`config.mk`:
```
export PLATFORM = ihp-sg13g2
export DESIGN_NAME = systolic_drain
export DESIGN_NICKNAME = d
export VERILOG_FILES = /design/src/rtl/systolic_drain.sv
export SDC_FILE = /design/constraint.sdc
export NUM_CORES = 1
export LEC_CHECK = 0
export ABC_AREA = 1
export BUFFER_PORTS_ARGS = -buffer_cell sg13g2_buf_1
export CAP_MARGIN = 0
export CORE_MARGIN = 20
export CORE_UTILIZATION = 60
export CTS_BUF_LIST = sg13g2_buf_8
export CTS_CLUSTER_DIAMETER = 30
export DETAILED_ROUTE_END_ITERATION = 8
export PLACE_DENSITY = 0.81
export SETUP_SLACK_MARGIN = 0.3
export SYNTH_ARGS = -nofsm -noshare
export SYNTH_HDL_FRONTEND = slang
export SYNTH_SLANG_ARGS = --single-unit
```
`constraint.sdc`:
```
create_clock -name clock -period 1.7 [get_ports clock]
set_input_delay 0.085 -clock clock [delete_from_list [all_inputs] [get_ports clock]]
set_output_delay 0.085 -clock clock [all_outputs]
set_load 0.01 [all_outputs]
```
`src/rtl/systolic_drain.sv`:
```
//=============================================================================
// Module   : systolic_drain
// Purpose  : Output-side collector for the systolic matrix-multiply array.
//            Deskews the staggered bottom-row column results into aligned
//            rows, buffers them in a row FIFO and presents them on a
//            valid/ready stream. Back-pressures the array via array_active
//            when free FIFO space drops to STALL_MARGIN rows or fewer.
// Ports    : clock, reset_n (sync, active-low)
//            sum_in/act_in  - bottom-row maccout / activeout (column-packed)
//            array_active   - registered stall control to the array
//            out_data/out_valid/out_ready - aligned row stream
//            level, rows_out, skew_err, overflow - status
// Revision : 1.0 - initial release
//=============================================================================
`default_nettype none

module systolic_drain #(
  parameter int COLS         = 4,
  parameter int SUM_W        = 16,
  parameter int DEPTH        = 8,
  parameter int STALL_MARGIN = 5
) (
  input  logic                     clock,
  input  logic                     reset_n,
  input  logic [COLS*SUM_W-1:0]    sum_in,
  input  logic [COLS-1:0]          act_in,
  output logic                     array_active,
  output logic [COLS*SUM_W-1:0]    out_data,
  output logic                     out_valid,
  input  logic                     out_ready,
  output logic [$clog2(DEPTH):0]   level,
  output logic [15:0]              rows_out,
  output logic                     skew_err,
  output logic                     overflow
);

  localparam int c_AW = $clog2(DEPTH);
  localparam int c_LW = c_AW + 1;

  // Aligned row at the deskew output
  logic [COLS*SUM_W-1:0] w_al_data;
  logic [COLS-1:0]       w_al_act;

  // Column c is delayed COLS-1-c cycles so all columns of a row meet at once
  for (genvar c = 0; c < COLS; c++) begin : g_col
    localparam int c_D = COLS - 1 - c;
    if (c_D == 0) begin : g_direct
      assign w_al_data[c*SUM_W +: SUM_W] = sum_in[c*SUM_W +: SUM_W];
      assign w_al_act[c]                 = act_in[c];
    end else begin : g_delay
      logic [SUM_W-1:0] r_val [c_D];
      logic [c_D-1:0]   r_act;
      always_ff @(posedge clock) begin
        if (!reset_n) begin
          for (int i = 0; i < c_D; i++) r_val[i] <= '0;
          r_act <= '0;
        end else begin
          r_val[0] <= sum_in[c*SUM_W +: SUM_W];
          r_act[0] <= act_in[c];
          for (int i = 1; i < c_D; i++) begin
            r_val[i] <= r_val[i-1];
            r_act[i] <= r_act[i-1];
          end
        end
      end
      assign w_al_data[c*SUM_W +: SUM_W] = r_val[c_D-1];
      assign w_al_act[c]                 = r_act[c_D-1];
    end
  end

  // FIFO state
  logic [COLS*SUM_W-1:0] r_mem [DEPTH];
  logic [c_AW-1:0]       r_wr;
  logic [c_AW-1:0]       r_rd;
  logic [c_LW-1:0]       r_level;
  logic [COLS*SUM_W-1:0] r_out_data;
  logic                  r_out_valid;
  logic                  r_active;
  logic [15:0]           r_rows_out;
  logic                  r_skew_err;
  logic                  r_overflow;

  logic                  w_push;
  logic                  w_skew;
  logic                  w_full;
  logic                  w_pop;
  logic                  w_push_ok;
  logic                  w_ovf;
  logic [c_LW-1:0]       w_level_nxt;
  logic [c_AW-1:0]       w_rd_nxt;
  logic [COLS*SUM_W-1:0] w_head_nxt;
  logic                  w_active_nxt;

  always_comb begin
    w_push      = &w_al_act;
    w_skew      = (|w_al_act) & ~(&w_al_act);
    w_full      = (r_level == c_LW'(DEPTH));
    w_pop       = r_out_valid & out_ready;
    // When full, a simultaneous pop frees the slot the push needs
    w_push_ok   = w_push & (~w_full | w_pop);
    w_ovf       = w_push & w_full & ~w_pop;
    w_level_nxt = r_level + c_LW'(w_push_ok) - c_LW'(w_pop);
    w_rd_nxt    = w_pop ? r_rd + c_AW'(1) : r_rd;
    // The next head is the row being written this edge when it lands at the
    // next read slot (push into empty, or push+pop at level 1)
    if (w_push_ok && (w_rd_nxt == r_wr)) w_head_nxt = w_al_data;
    else                                 w_head_nxt = r_mem[w_rd_nxt];
    w_active_nxt = (DEPTH - int'(w_level_nxt)) > STALL_MARGIN;
  end

  // Storage has no reset; pointers and level define what is valid
  always_ff @(posedge clock) begin
    if (reset_n && w_push_ok) r_mem[r_wr] <= w_al_data;
  end

  always_ff @(posedge clock) begin
    if (!reset_n) begin
      r_wr        <= '0;
      r_rd        <= '0;
      r_level     <= '0;
      r_out_data  <= '0;
      r_out_valid <= 1'b0;
      r_active    <= 1'b0;
      r_rows_out  <= '0;
      r_skew_err  <= 1'b0;
      r_overflow  <= 1'b0;
    end else begin
      if (w_push_ok) r_wr <= r_wr + c_AW'(1);
      r_rd        <= w_rd_nxt;
      r_level     <= w_level_nxt;
      r_out_valid <= (w_level_nxt != '0);
      if (w_level_nxt != '0) r_out_data <= w_head_nxt;
      r_active    <= w_active_nxt;
      if (w_pop)  r_rows_out <= r_rows_out + 16'd1;
      if (w_skew) r_skew_err <= 1'b1;
      if (w_ovf)  r_overflow <= 1'b1;
    end
  end

  assign array_active = r_active;
  assign out_data     = r_out_data;
  assign out_valid    = r_out_valid;
  assign level        = r_level;
  assign rows_out     = r_rows_out;
  assign skew_err     = r_skew_err;
  assign overflow     = r_overflow;

endmodule

`default_nettype wire

```
==> results of run 1 <==
-- metrics by stage --
stage          TNS (ns)  power (mW)  setup WS, ns   util
6_report         -68.35        53.2        -0.483  0.858
5_1_grt         -115.68        54.5        -0.488  0.858
4_1_cts           -1.13        50.1       -0.0708  0.809
3_5_place_dp      -4.95        31.5        -0.162  0.712
3_3_place_gp     -0.428        31.3       -0.0767  0.712
2_1_floorplan         0        28.4         0.264      -
-- final cells by class --
| type | count | area, µm² |
|---|---|---|
| inverter | 257 | 1400 |
| multi-input combinational | 2662 | 23300 |
| clock buffer | 273 | 6440 |
| sequential | 708 | 34700 |
| timing repair buffer | 892 | 14100 |
| clock inverter | 100 | 697 |
| fill | 2735 | 14200 |
| tie | 708 | 5140 |
-- kinds of logic (layout without fill, tap and decap cells) --
kind of cell    count (synthesis)  in the layout
xor+xnor                       13             13
other cells                     1            708
buf+inv                       546           1522
simple gates                 2127           2127
flops                         708            708
compound gates                522            522
-- registers in the layout, summed over array words and instances, names as in the netlist --
register / flops
out_data: 64
skew_err: 1
g_col.g_delay.r_act: 6
array_active: 1
r_rd: 3
r_wr: 3
out_valid: 1
g_col.g_delay.r_val: 96
r_mem: 512
overflow: 1
rows_out: 16
level: 4
-- synth_stat cells, types with 11 or more instances --
master,count,area [µm²]
buf_1,166,1200
buf_2,115,1040
dfrbpq_1,708,34700
inv_1,257,1400
nand2_1,830,6020
nand2b_1,514,4660
nand3_1,390,3540
nand4_1,68,740
nor2_1,162,1180
nor2b_1,132,1200
nor3_1,16,145
o21ai_1,516,4680
xnor2_1,11,160
-- layer usage --
layer / vias up / track usage / share of wire
Metal5: - / 0 / 0.0016
Metal4: 55 / 0.00500 / 0.16
Metal3: 3631 / 0.195 / 0.36
Metal2: 16969 / 0.360 / 0.48
Metal1: 15692 / - / -
-- where the power goes --
part | internal [mW] | switching [mW]
sequential | 23.8 | 0.371
clock | 12.0 | 6.62
combinational | 4.76 | 5.68
total | 40.5 | 12.7
-- cell usage in the layout (no fill, tap or decap), types with 7 or more instances in the layout --
cell           instances
tiehi                708
nand2b_1             513
buf_8                396
buf_4                 67
o21ai_1              516
nor2b_1               94
dfrbpq_1             707
nand2_1              737
dlygate4sd3_1         64
inv_1                294
nor3_2                 7
nor2b_2               39
nand4_1               68
nand3_1              390
inv_2                 51
buf_16               114
nor2_1               107
nor3_1                11
xnor2_1               11
buf_2                103
buf_1                421
nand2_2               95
inv_4                 12
nor2_2                59
-- how the worst max path moves through the flow --
stage | from | to | slack (ns) | cells after the start
after floorplan | out_valid | out_data[10] | 0.26 | 14
after global placement | out_valid | out_data[29] | -0.08 | 16
after detailed placement | out_ready | r_mem[7][12] | -0.16 | 15
after CTS | out_valid | out_data[13] | -0.07 | 16
after global routing | out_valid | out_data[0] | -0.49 | 12
final | out_valid | out_data[2] | -0.48 | 13
-- critical path: cells and delay by family (launching register included) --
family	cells	cell delay (ns)
AND/OR/NAND/NOR	8	1.06
flip-flops	1	0.20
buffers and inverters	3	0.45
XOR/XNOR	2	0.35
-- repair_timing --
| item | 4_1_cts | 5_1_grt |
|---|---|---|
| hold buffers | 64 | 0 |
| endpoints found under the hold margin | 95 | 0 |
| setup buffers | 28 | 59 |
| pin swaps | 42 | 95 |
| resized for setup | 222 | 474 |
| endpoints found under the setup margin | 583 | 595 |
==> metrics, run 1 <==
status=finished, violations left; failing checks=max-fanout violations, negative setup slack; initial antenna violation count=0; Compound-Gate Fraction of Synth Area=0.0776; static leakage=between 1500 and 2000 nW; CP required=approximately 2 ns; RSZ-0062 raised after global routing=true; post-layout net count=roughly 5500; DR WL/cell=~33 µm; Metal4 wire len=just under 30000 µm; 1st-pass router iterations=5; Final HPWL DP=between 90000 and 100000 µm; XOR/XNOR share of the synthesized area=0.00309; Port Buffers=roughly 160; pins over their fanout limit=1; Reg2Reg Setup Slack=-0.48 ns; Cell Area, Synth=around 60000 µm²; Max IR drop VDD=13900 µV; Area after DPL=approximately 71000 µm²; Worst-path clk slew=0.03 ns; GRT Util Overall=0.136; share of layout cells above drive strength 1=0.169; setup ws final=-0.483 ns; row count=between 80 and 90; slew of the pin with the lowest slew margin=between 0.3 and 0.4 ns; Metal3 Wirelength=~65000 µm; Pwr Density=621 nW/µm²; initial drt markers=between 3000 and 4000; crit path capture type=register; n_taps=0; Metal2 WL=about 87000 µm; worst r2r dst=out_data[2]; largest family of logic cells by synthesized area=simple AND/OR/NAND/NOR gates; Area Growth Syn to Fin=40.5%; Slew HR=0.873; Ys Warns=2; RD Place Congestion=0.504; I/O pins=approximately 160; Mapped Cells=between 3000 and 4000; setup-violating endpoint count in the final report=approximately 560; Crit Path Max Fanout=5; Simple-Gate Fraction of Synth Area=0.289; Final Slew Violations=0; synthesis-stage register bit count=a little over 700; Max Fclk=around 0.46 GHz; mean post-synth cell area=approximately 16 µm²; reg2reg start=out_valid; Worst Path Arrival=2.53 ns; CTS buffer count=230; die area=about 130000 µm²; largest net degree at the start of global routing=17; hold endpoint=out_data[63]; DRC viols=0; Max stage delay on crit path=between 0.2 and 0.3 ns; Hold Path Class=in -> reg; core area=between 90000 and 100000 µm²; crit path launch type=register; fin cells=5600; final antenna-violating net count=0; HP Start=sum_in[63]; antenna cells=0; Remaining Overflow, GRT=0; vias in the first global route=slightly above 30000; clk sinks=approximately 700; CP max stage cell=nand4_1; Clock Skew=between 0.02 and 0.025 ns; Final period util=1.28; maxcap violations=0; Primary FF master, synth=dfrbpq_1; hold path depth=6; Final Hold Viols=0; cell chain of the critical path=nand2_2, nor3_2, xnor2_1, xnor2_1, nand4_1, buf_2, buf_1, buf_1, nand2_1, nor2b_1, nor2_1, nand2_1, nor2b_1; reg2reg path depth=13; distinct cell type count after synthesis=28; first-pass GRT wire length=approximately 210000 µm; root buffer cell=buf_8; final non-filler cell area=approximately 86000 µm²; Inst Count DP=~5100; WHS=~0.07 ns; TritonCTS clock tree=built; mux share of post-synthesis cell area=0; H-tree depth=5; CTS max path bufs=4; die width=between 300 and 400 µm; starting density of the core=0.611; worst-skew pair later-pin latency=approximately 0.47 ns; routed wire length=183000 µm; critical path type=reg -> reg; Final min period=about 2.2 ns; Seq/Total Area, Yosys=0.568; routed vias=around 36000; Die Height=roughly 360 µm; Via-to-Cell Ratio=approximately 6.5
Note: power is estimated with default switching activity, not from simulation.
==> run 2, diff against run 1 <==
- CTS_BUF_LIST: sg13g2_buf_8 -> sg13g2_buf_4
==> run 2 against run 1 <==
  * The run still ends with max-fanout violations, negative setup slack unresolved
  * Via count up 9.4%
  * Flip-flop and latch count unchanged
  * Clock power is 37% lower
  * Global-route usage grew 1.0 points
  * Utilization is 3.5 points higher
  * Combinational power is 8% higher
  * Setup slack lost 0.024 ns
  * Critical path type unchanged
  * Critical endpoint is now out_data[0]
==> metrics, run 2 (synthesis gave the netlist of run 1 again) <==
initial drt markers=5021 (+33%); commonest non-fill, non-tap cells in the layout=tiehi (708), dfrbpq_1 (707), nand2_1 (609); maxcap violations=0 (unchanged); worst-skew pair later-pin latency=0.66 ns (+0.19 ns); Port Buffers=158 (unchanged); Final min period=2.21 ns (+0.0244 ns); vias in the first global route=31606 (+4.7%); routed vias=39780 (+9.4%); antenna cells=0 (unchanged); Pwr Density=526 nW/µm² (-15%); CTS buffer count=230 (unchanged); row count=83 (unchanged); DR WL/cell=38.1 µm (+17%); Max IR drop VDD=22800 µV (+64%); setup-violating endpoint count in the final report=589 (+4.6%); Worst-path clk slew=0.05 ns (+0.02 ns); 1st-pass router iterations=7 (+2); Tot Pwr=47.0 mW (-12%); I/O pins=159 (unchanged); CP max stage cell=xnor2_1; Clock Skew=0.0453 ns (+0.0228 ns); CTS max path bufs=4 (unchanged); commonest non-fill, non-tap cell in the layout=tiehi; die area=129000 µm² (unchanged); crit path launch type=register; CP required=2.23 ns (+0.18 ns); clk sinks=708 (unchanged); final antenna-violating net count=0 (unchanged); fin cells=5740 (+2.5%); failing checks=max-fanout violations, negative setup slack; initial antenna violation count=0 (unchanged); die width=359 µm (unchanged); Final HPWL DP=91200 µm (unchanged); Largest Register=r_mem; Remaining Overflow, GRT=0 (unchanged); Via-to-Cell Ratio=6.93 (+6.8%); share of layout cells above drive strength 1=0.201 (+0.0323); TritonCTS clock tree=built; Crit path buffers/inverters=4 (+1); DRC viols=0 (unchanged); Crit Path Max Fanout=7 (+2); RSZ-0062 raised after global routing=true; Die Height=359 µm (unchanged); WHS=0.0839 ns (+0.0140 ns); slew of the pin with the lowest slew margin=0.301 ns (-0.0169 ns); Area after DPL=71200 µm² (unchanged); Inst Count DP=5076 (unchanged); Max Fclk=0.453 GHz (-1.1%); static leakage=1680 nW (-5.7%); setup ws final=-0.507 ns (-0.0244 ns); Reg2Reg Setup Slack=-0.51 ns (-0.02 ns); status=finished, violations left; Final period util=1.30 (+0.0144); core area=100000 µm² (unchanged); filler cell count=2174 (-21%); critical path type=reg -> reg; cell chain of the critical path=nand2_2, nor3_2, xnor2_1, buf_2, buf_8, buf_1, buf_2, nand2b_1, nand3_1, nand3_1, nand2_1, nor2b_1, nor2_1, nand2_2, nor2b_2; RD Place Congestion=0.504 (unchanged); root buffer cell=buf_4; cell family with most CP delay=simple AND/OR/NAND/NOR gates; post-layout net count=5670 (+2.5%); Area Growth Syn to Fin=46.2%; Final Hold Viols=0 (unchanged); Max stage delay on crit path=0.24 ns (-0.04 ns); Final Util=0.892 (+0.0350); number of flip-flops in the largest register=512 (unchanged); pins over their fanout limit=1 (unchanged); n_taps=0 (unchanged); first-pass GRT wire length=224000 µm (+6.5%); largest net degree at the start of global routing=17 (unchanged); GRT Util Overall=0.146 (+0.00998); H-tree depth=5 (unchanged); starting density of the core=0.611 (unchanged); crit path capture type=register; Final Slew Violations=0 (unchanged); final non-filler cell area=89200 µm² (+4.1%); Worst Path Arrival=2.74 ns (+0.21 ns); Slew HR=0.880 (+0.00673); routed wire length=219000 µm (+20%); Hold Path Class=in -> reg
## run 2: area by class of cell
cell class                 instances  area (µm²)  area share
clock buffer                     241        3500      0.0392
sequential                       708       34700       0.389
clock inverter                   132        1050      0.0117
timing repair buffer            1032       19800       0.221
inverter                         257        1410      0.0158
multi-input combinational       2662       23700       0.266
tie                              708        5140      0.0576
## run 2: power by group
group	total [mW]	internal (mW)	switching [mW]
combinational	11.2	5.09	6.09
sequential	24.0	23.6	0.390
clock	11.7	5.67	6.07
## run 2: worst register-to-register path, stage delays in order, from the launching register on
cell and delay (ns):
dfrbpq_2 0.21, nand2_2 0.12, nor3_2 0.18, xnor2_1 0.24, buf_2 0.16, buf_8 0.10
buf_1 0.13, buf_2 0.17, nand2b_1 0.11, nand3_1 0.09, nand3_1 0.16, nand2_1 0.10
nor2b_1 0.08, nor2_1 0.11, nand2_2 0.06, nor2b_2 0.09
## run 2: metal layers
layer | vias to the layer above | global-route usage | wire [µm]
Metal4 | 139 | 0.0166 | 48000
Metal5 | - | 0 | 853
Metal3 | 5104 | 0.201 | 73000
Metal1 | 15957 | - | -
Metal2 | 18580 | 0.386 | 97100
## run 2: worst paths after layout
path / from / to / cells after the start
min: sum_in[56] / r_mem[7][56] / 4
max reg2reg: out_valid / out_data[0] / 15
max: out_valid / out_data[0] / 15
min reg2reg: g_col[1].g_delay.r_val[0][2] / g_col[1].g_delay.r_val[0][18] / 2
## run 2: what timing repair did
item / 4_1_cts / 5_1_grt
hold buffers: 131 / 1
resized for setup: 365 / 764
endpoints found under the setup margin: 583 / 593
endpoints found under the hold margin: 210 / 1
setup buffers: 61 / 98
pin swaps: 46 / 47
gates cloned: 0 / 0
## run 2: through the flow
step,setup TNS (ns),worst slack (ns)
4_1_cts,-0.668,-0.0651
6_report,-123.17,-0.507
3_3_place_gp,-0.428,-0.0767
2_1_floorplan,0,0.264
5_1_grt,-163.06,-0.604
3_5_place_dp,-4.95,-0.162
==> run 3, diff against run 2 <==
- ABC_AREA: 1 -> not set
==> run 3 against run 2 <==
  * The flow still finishes with violations (max-fanout violations, negative setup slack)
  * Cell count fell by 27%
  * Setup slack better by 0.30 ns
  * Via count down 26%
  * Design area decreased by 5.7%
  * Combinational power shrank 23%
  * Flip-flop and latch count stayed put
  * Utilization down 7.3 points
  * First-iteration DRC count decreased by 36%
  * Critical path type unchanged
==> metrics, run 3 <==
status=finished, violations left; failing checks=max-fanout violations, negative setup slack; pins over their fanout limit=1 (unchanged); largest net degree at the start of global routing=17 (unchanged); DR WL/cell=41.0 µm (+7.6%); Reg2Reg Setup Slack=-0.21 ns (+0.30 ns); Compound-Gate Fraction of Synth Area=0.0318 (-0.0459); DRC viols=0 (unchanged); slew of the pin with the lowest slew margin=0.327 ns (+0.0255 ns); core area=103000 µm² (+2.7%); CP required=2.20 ns (-0.03 ns); most frequent cell after synthesis=dfrbpq_1; n_taps=0 (unchanged); worst-skew pair later-pin latency=0.66 ns (about the same); Max IR drop VDD=12400 µV (-46%); HP Start=sum_in[61]; clk sinks=708 (unchanged); ranking of synthesized cells by area=dfrbpq_1 (55%), mux2_1 (15%), mux4_1 (12%), nand3_1 (2.9%), o21ai_1 (1.9%); TritonCTS clock tree=built; XOR/XNOR share of the synthesized area=0.00622 (+0.00313); Final Slew Violations=0 (unchanged); Crit Path Max Fanout=7 (unchanged); Crit path buffers/inverters=14 (+10); initial antenna violation count=2 (+2); I/O pins=159 (unchanged); commonest cells in the netlist=dfrbpq_1 (708), mux2_1 (512), nand3_1 (198); static leakage=2060 nW (+22%); filler cell count=2768 (+27%); Max stage delay on crit path=0.25 ns (about the same); RSZ-0062 raised after global routing=true; initial drt markers=3200 (-36%); Final Hold Viols=0 (unchanged); root buffer cell=buf_4; Largest Register=r_mem; 1st-pass router iterations=5 (-2); Area Growth Syn to Fin=33.6%; Final HPWL DP=87600 µm (-3.9%); Primary FF master, synth=dfrbpq_1; Clock Skew=0.0515 ns (+0.00619 ns); Seq/Total Area, Yosys=0.551 (-0.0173); post-route setup TNS=-5.83 ns (+117.34 ns); number of flip-flops in the largest register=512 (unchanged); largest family of logic cells by synthesized area=multiplexers; synthesis-stage register bit count=708 (unchanged); CTS buffer count=231 (+0.43%); setup ws final=-0.209 ns (+0.298 ns); dominant cell type by area after synthesis=dfrbpq_1; cell family with most CP delay=buffers and inverters; post-layout net count=4129 (-27%); Slew HR=0.870 (-0.0102); Via-to-Cell Ratio=6.97 (+0.60%); routed wire length=172000 µm (-21%); Max Fclk=0.524 GHz (+16%); mean post-synth cell area=25.0 µm² (+60%); commonest non-fill, non-tap cell in the layout=tiehi; CP max stage cell=dfrbpq_2; Worst-path clk slew=0.04 ns (about the same); stages on the worst setup path=17 (+2); die width=364 µm (+1.4%); Cell Area, Synth=63000 µm² (+3.1%); row count=84 (+1.2%); final antenna-violating net count=0 (unchanged); Worst Path Arrival=2.41 ns (-0.33 ns); Crit path top cell by count=buf_1; RD Place Congestion=0.515 (+2.0%); routed vias=29253 (-26%); CTS max path bufs=4 (unchanged); reg2reg path depth=17 (+2); maxcap violations=0 (unchanged); Final period util=1.12 (-0.175); starting density of the core=0.613 (+0.00245); cell chain of the critical path=nand4_1, buf_1, buf_1, buf_1, buf_1, buf_1, buf_1, buf_1, buf_1, buf_1, buf_1, buf_1, buf_1, buf_1, buf_1, xor2_1, nor2_1; distinct cell type count after synthesis=34 (+21%); Ys Warns=2 (unchanged); Simple-Gate Fraction of Synth Area=0.0883 (-0.201); Area after DPL=69800 µm² (-1.9%); final non-filler cell area=84200 µm² (-5.7%); GRT Util Overall=0.133 (-0.0132); crit path launch type=register; first-pass GRT wire length=207000 µm (-7.6%); worst r2r dst=r_rd[2]; vias in the first global route=26643 (-16%); Die Height=364 µm (+1.4%); hold path depth=5 (+1); critical path type=reg -> reg; Port Buffers=158 (unchanged); Pwr Density=517 nW/µm² (-1.7%); crit path capture type=register; commonest non-fill, non-tap cells in the layout=tiehi (708), dfrbpq_1 (699), mux2_1 (512); Hold Path Class=in -> reg; die area=132000 µm² (+2.8%); Remaining Overflow, GRT=0 (unchanged); Mapped Cells=2522 (-36%); Final min period=1.91 ns (-0.298 ns); setup-violating endpoint count in the final report=164 (-72%); Metal4 wire len=20800 µm (-57%); hold endpoint=out_data[61]; Metal3 Wirelength=63500 µm (-13%); share of layout cells above drive strength 1=0.177 (-0.0243); mux share of post-synthesis cell area=0.264 (+0.264); Metal2 WL=87400 µm (-10%); post-synth top area share=0.551 (-0.0173); H-tree depth=5 (unchanged); reg2reg start=out_valid
[run 3: changes by cell type after synthesis, moves of 251 or more]
cell      previous run  this run
mux2_1               0       512
o21ai_1            516       133
nand2b_1           514        65
inv_1              257         6
nand2_1            830        11
[run 3: worst max path at each step]
stage | slack, ns | to | start
after global placement | -0.04 | r_mem[6][39] | g_col[0].g_delay.r_act[2]
after CTS | 0.13 | r_mem[3][46] | g_col[1].g_delay.r_act[1]
after global routing | -0.25 | r_rd[2] | out_valid
final | -0.21 | r_rd[2] | out_valid
after detailed placement | -0.09 | r_mem[6][44] | g_col[0].g_delay.r_act[2]
after floorplan | 0.30 | r_mem[3][10] | g_col[0].g_delay.r_act[2]
[run 3: timing repair]
action,in CTS,in global routing
pin swaps,53,82
setup endpoints to repair,582,592
hold buffers,121,1
setup buffers,98,79
endpoints found under the hold margin,207,1
resized for setup,341,285
[run 3: kinds of logic (layout without fill, tap and decap cells)]
family | Yosys count | count (layout)
other cells | 1 | 709
mux | 704 | 704
buf+inv | 294 | 1260
compound gates | 206 | 206
simple gates | 582 | 582
flops | 708 | 708
xor+xnor | 27 | 27
[run 3: worst reg2reg max path, stage by stage, from the launching register on]
cell	delay, ns
dfrbpq_2	0.25
nand4_1	0.19
buf_1	0.11
buf_1	0.08
buf_1	0.09
buf_1	0.08
buf_1	0.07
buf_1	0.07
buf_1	0.07
buf_1	0.07
buf_1	0.06
buf_1	0.08
buf_1	0.09
buf_1	0.09
buf_1	0.08
buf_1	0.08
xor2_1	0.11
nor2_1	0.11
[run 3: cell type report]
type                            instances  area, µm²  area share
Timing Repair Buffer                  884      15000       0.178
Clock buffer                          241       3500      0.0416
Multi-Input combinational cell       1519      24700       0.294
Inverter                                6       32.7    0.000388
Sequential cell                       708      34700       0.412
Antenna cell                            1       5.44   0.0000647
Clock inverter                        129       1060      0.0125
Tie cell                              708       5140      0.0611
[run 3: through the flow]
| step | power [mW] | cells | utilization | setup WS (ns) | hold slack (ns) |
|---|---|---|---|---|---|
| 2_1_floorplan | 27.1 | 3229 | - | 0.298 | 0.176 |
| 3_3_place_gp | 28.4 | 3526 | 0.680 | -0.0374 | 0.235 |
| 3_5_place_dp | 28.5 | 3526 | 0.680 | -0.0888 | 0.237 |
| 4_1_cts | 41.3 | 4115 | 0.785 | 0.127 | 0.0489 |
| 5_1_grt | 44.5 | 4196 | 0.819 | -0.255 | 0.0537 |
| 6_report | 43.5 | 4196 | 0.819 | -0.209 | 0.140 |
[run 3: per-layer routing]
metal,vias up,part of all wire,track usage
Metal1,12491,-,-
Metal2,14395,0.51,0.345
Metal3,2316,0.37,0.191
Metal4,51,0.12,0.0117
Metal5,-,0.0028,0
[run 3: power by group]
part	internal, mW	switching [mW]
sequential	23.2	0.239
combinational	4.80	3.77
clock	5.68	5.80
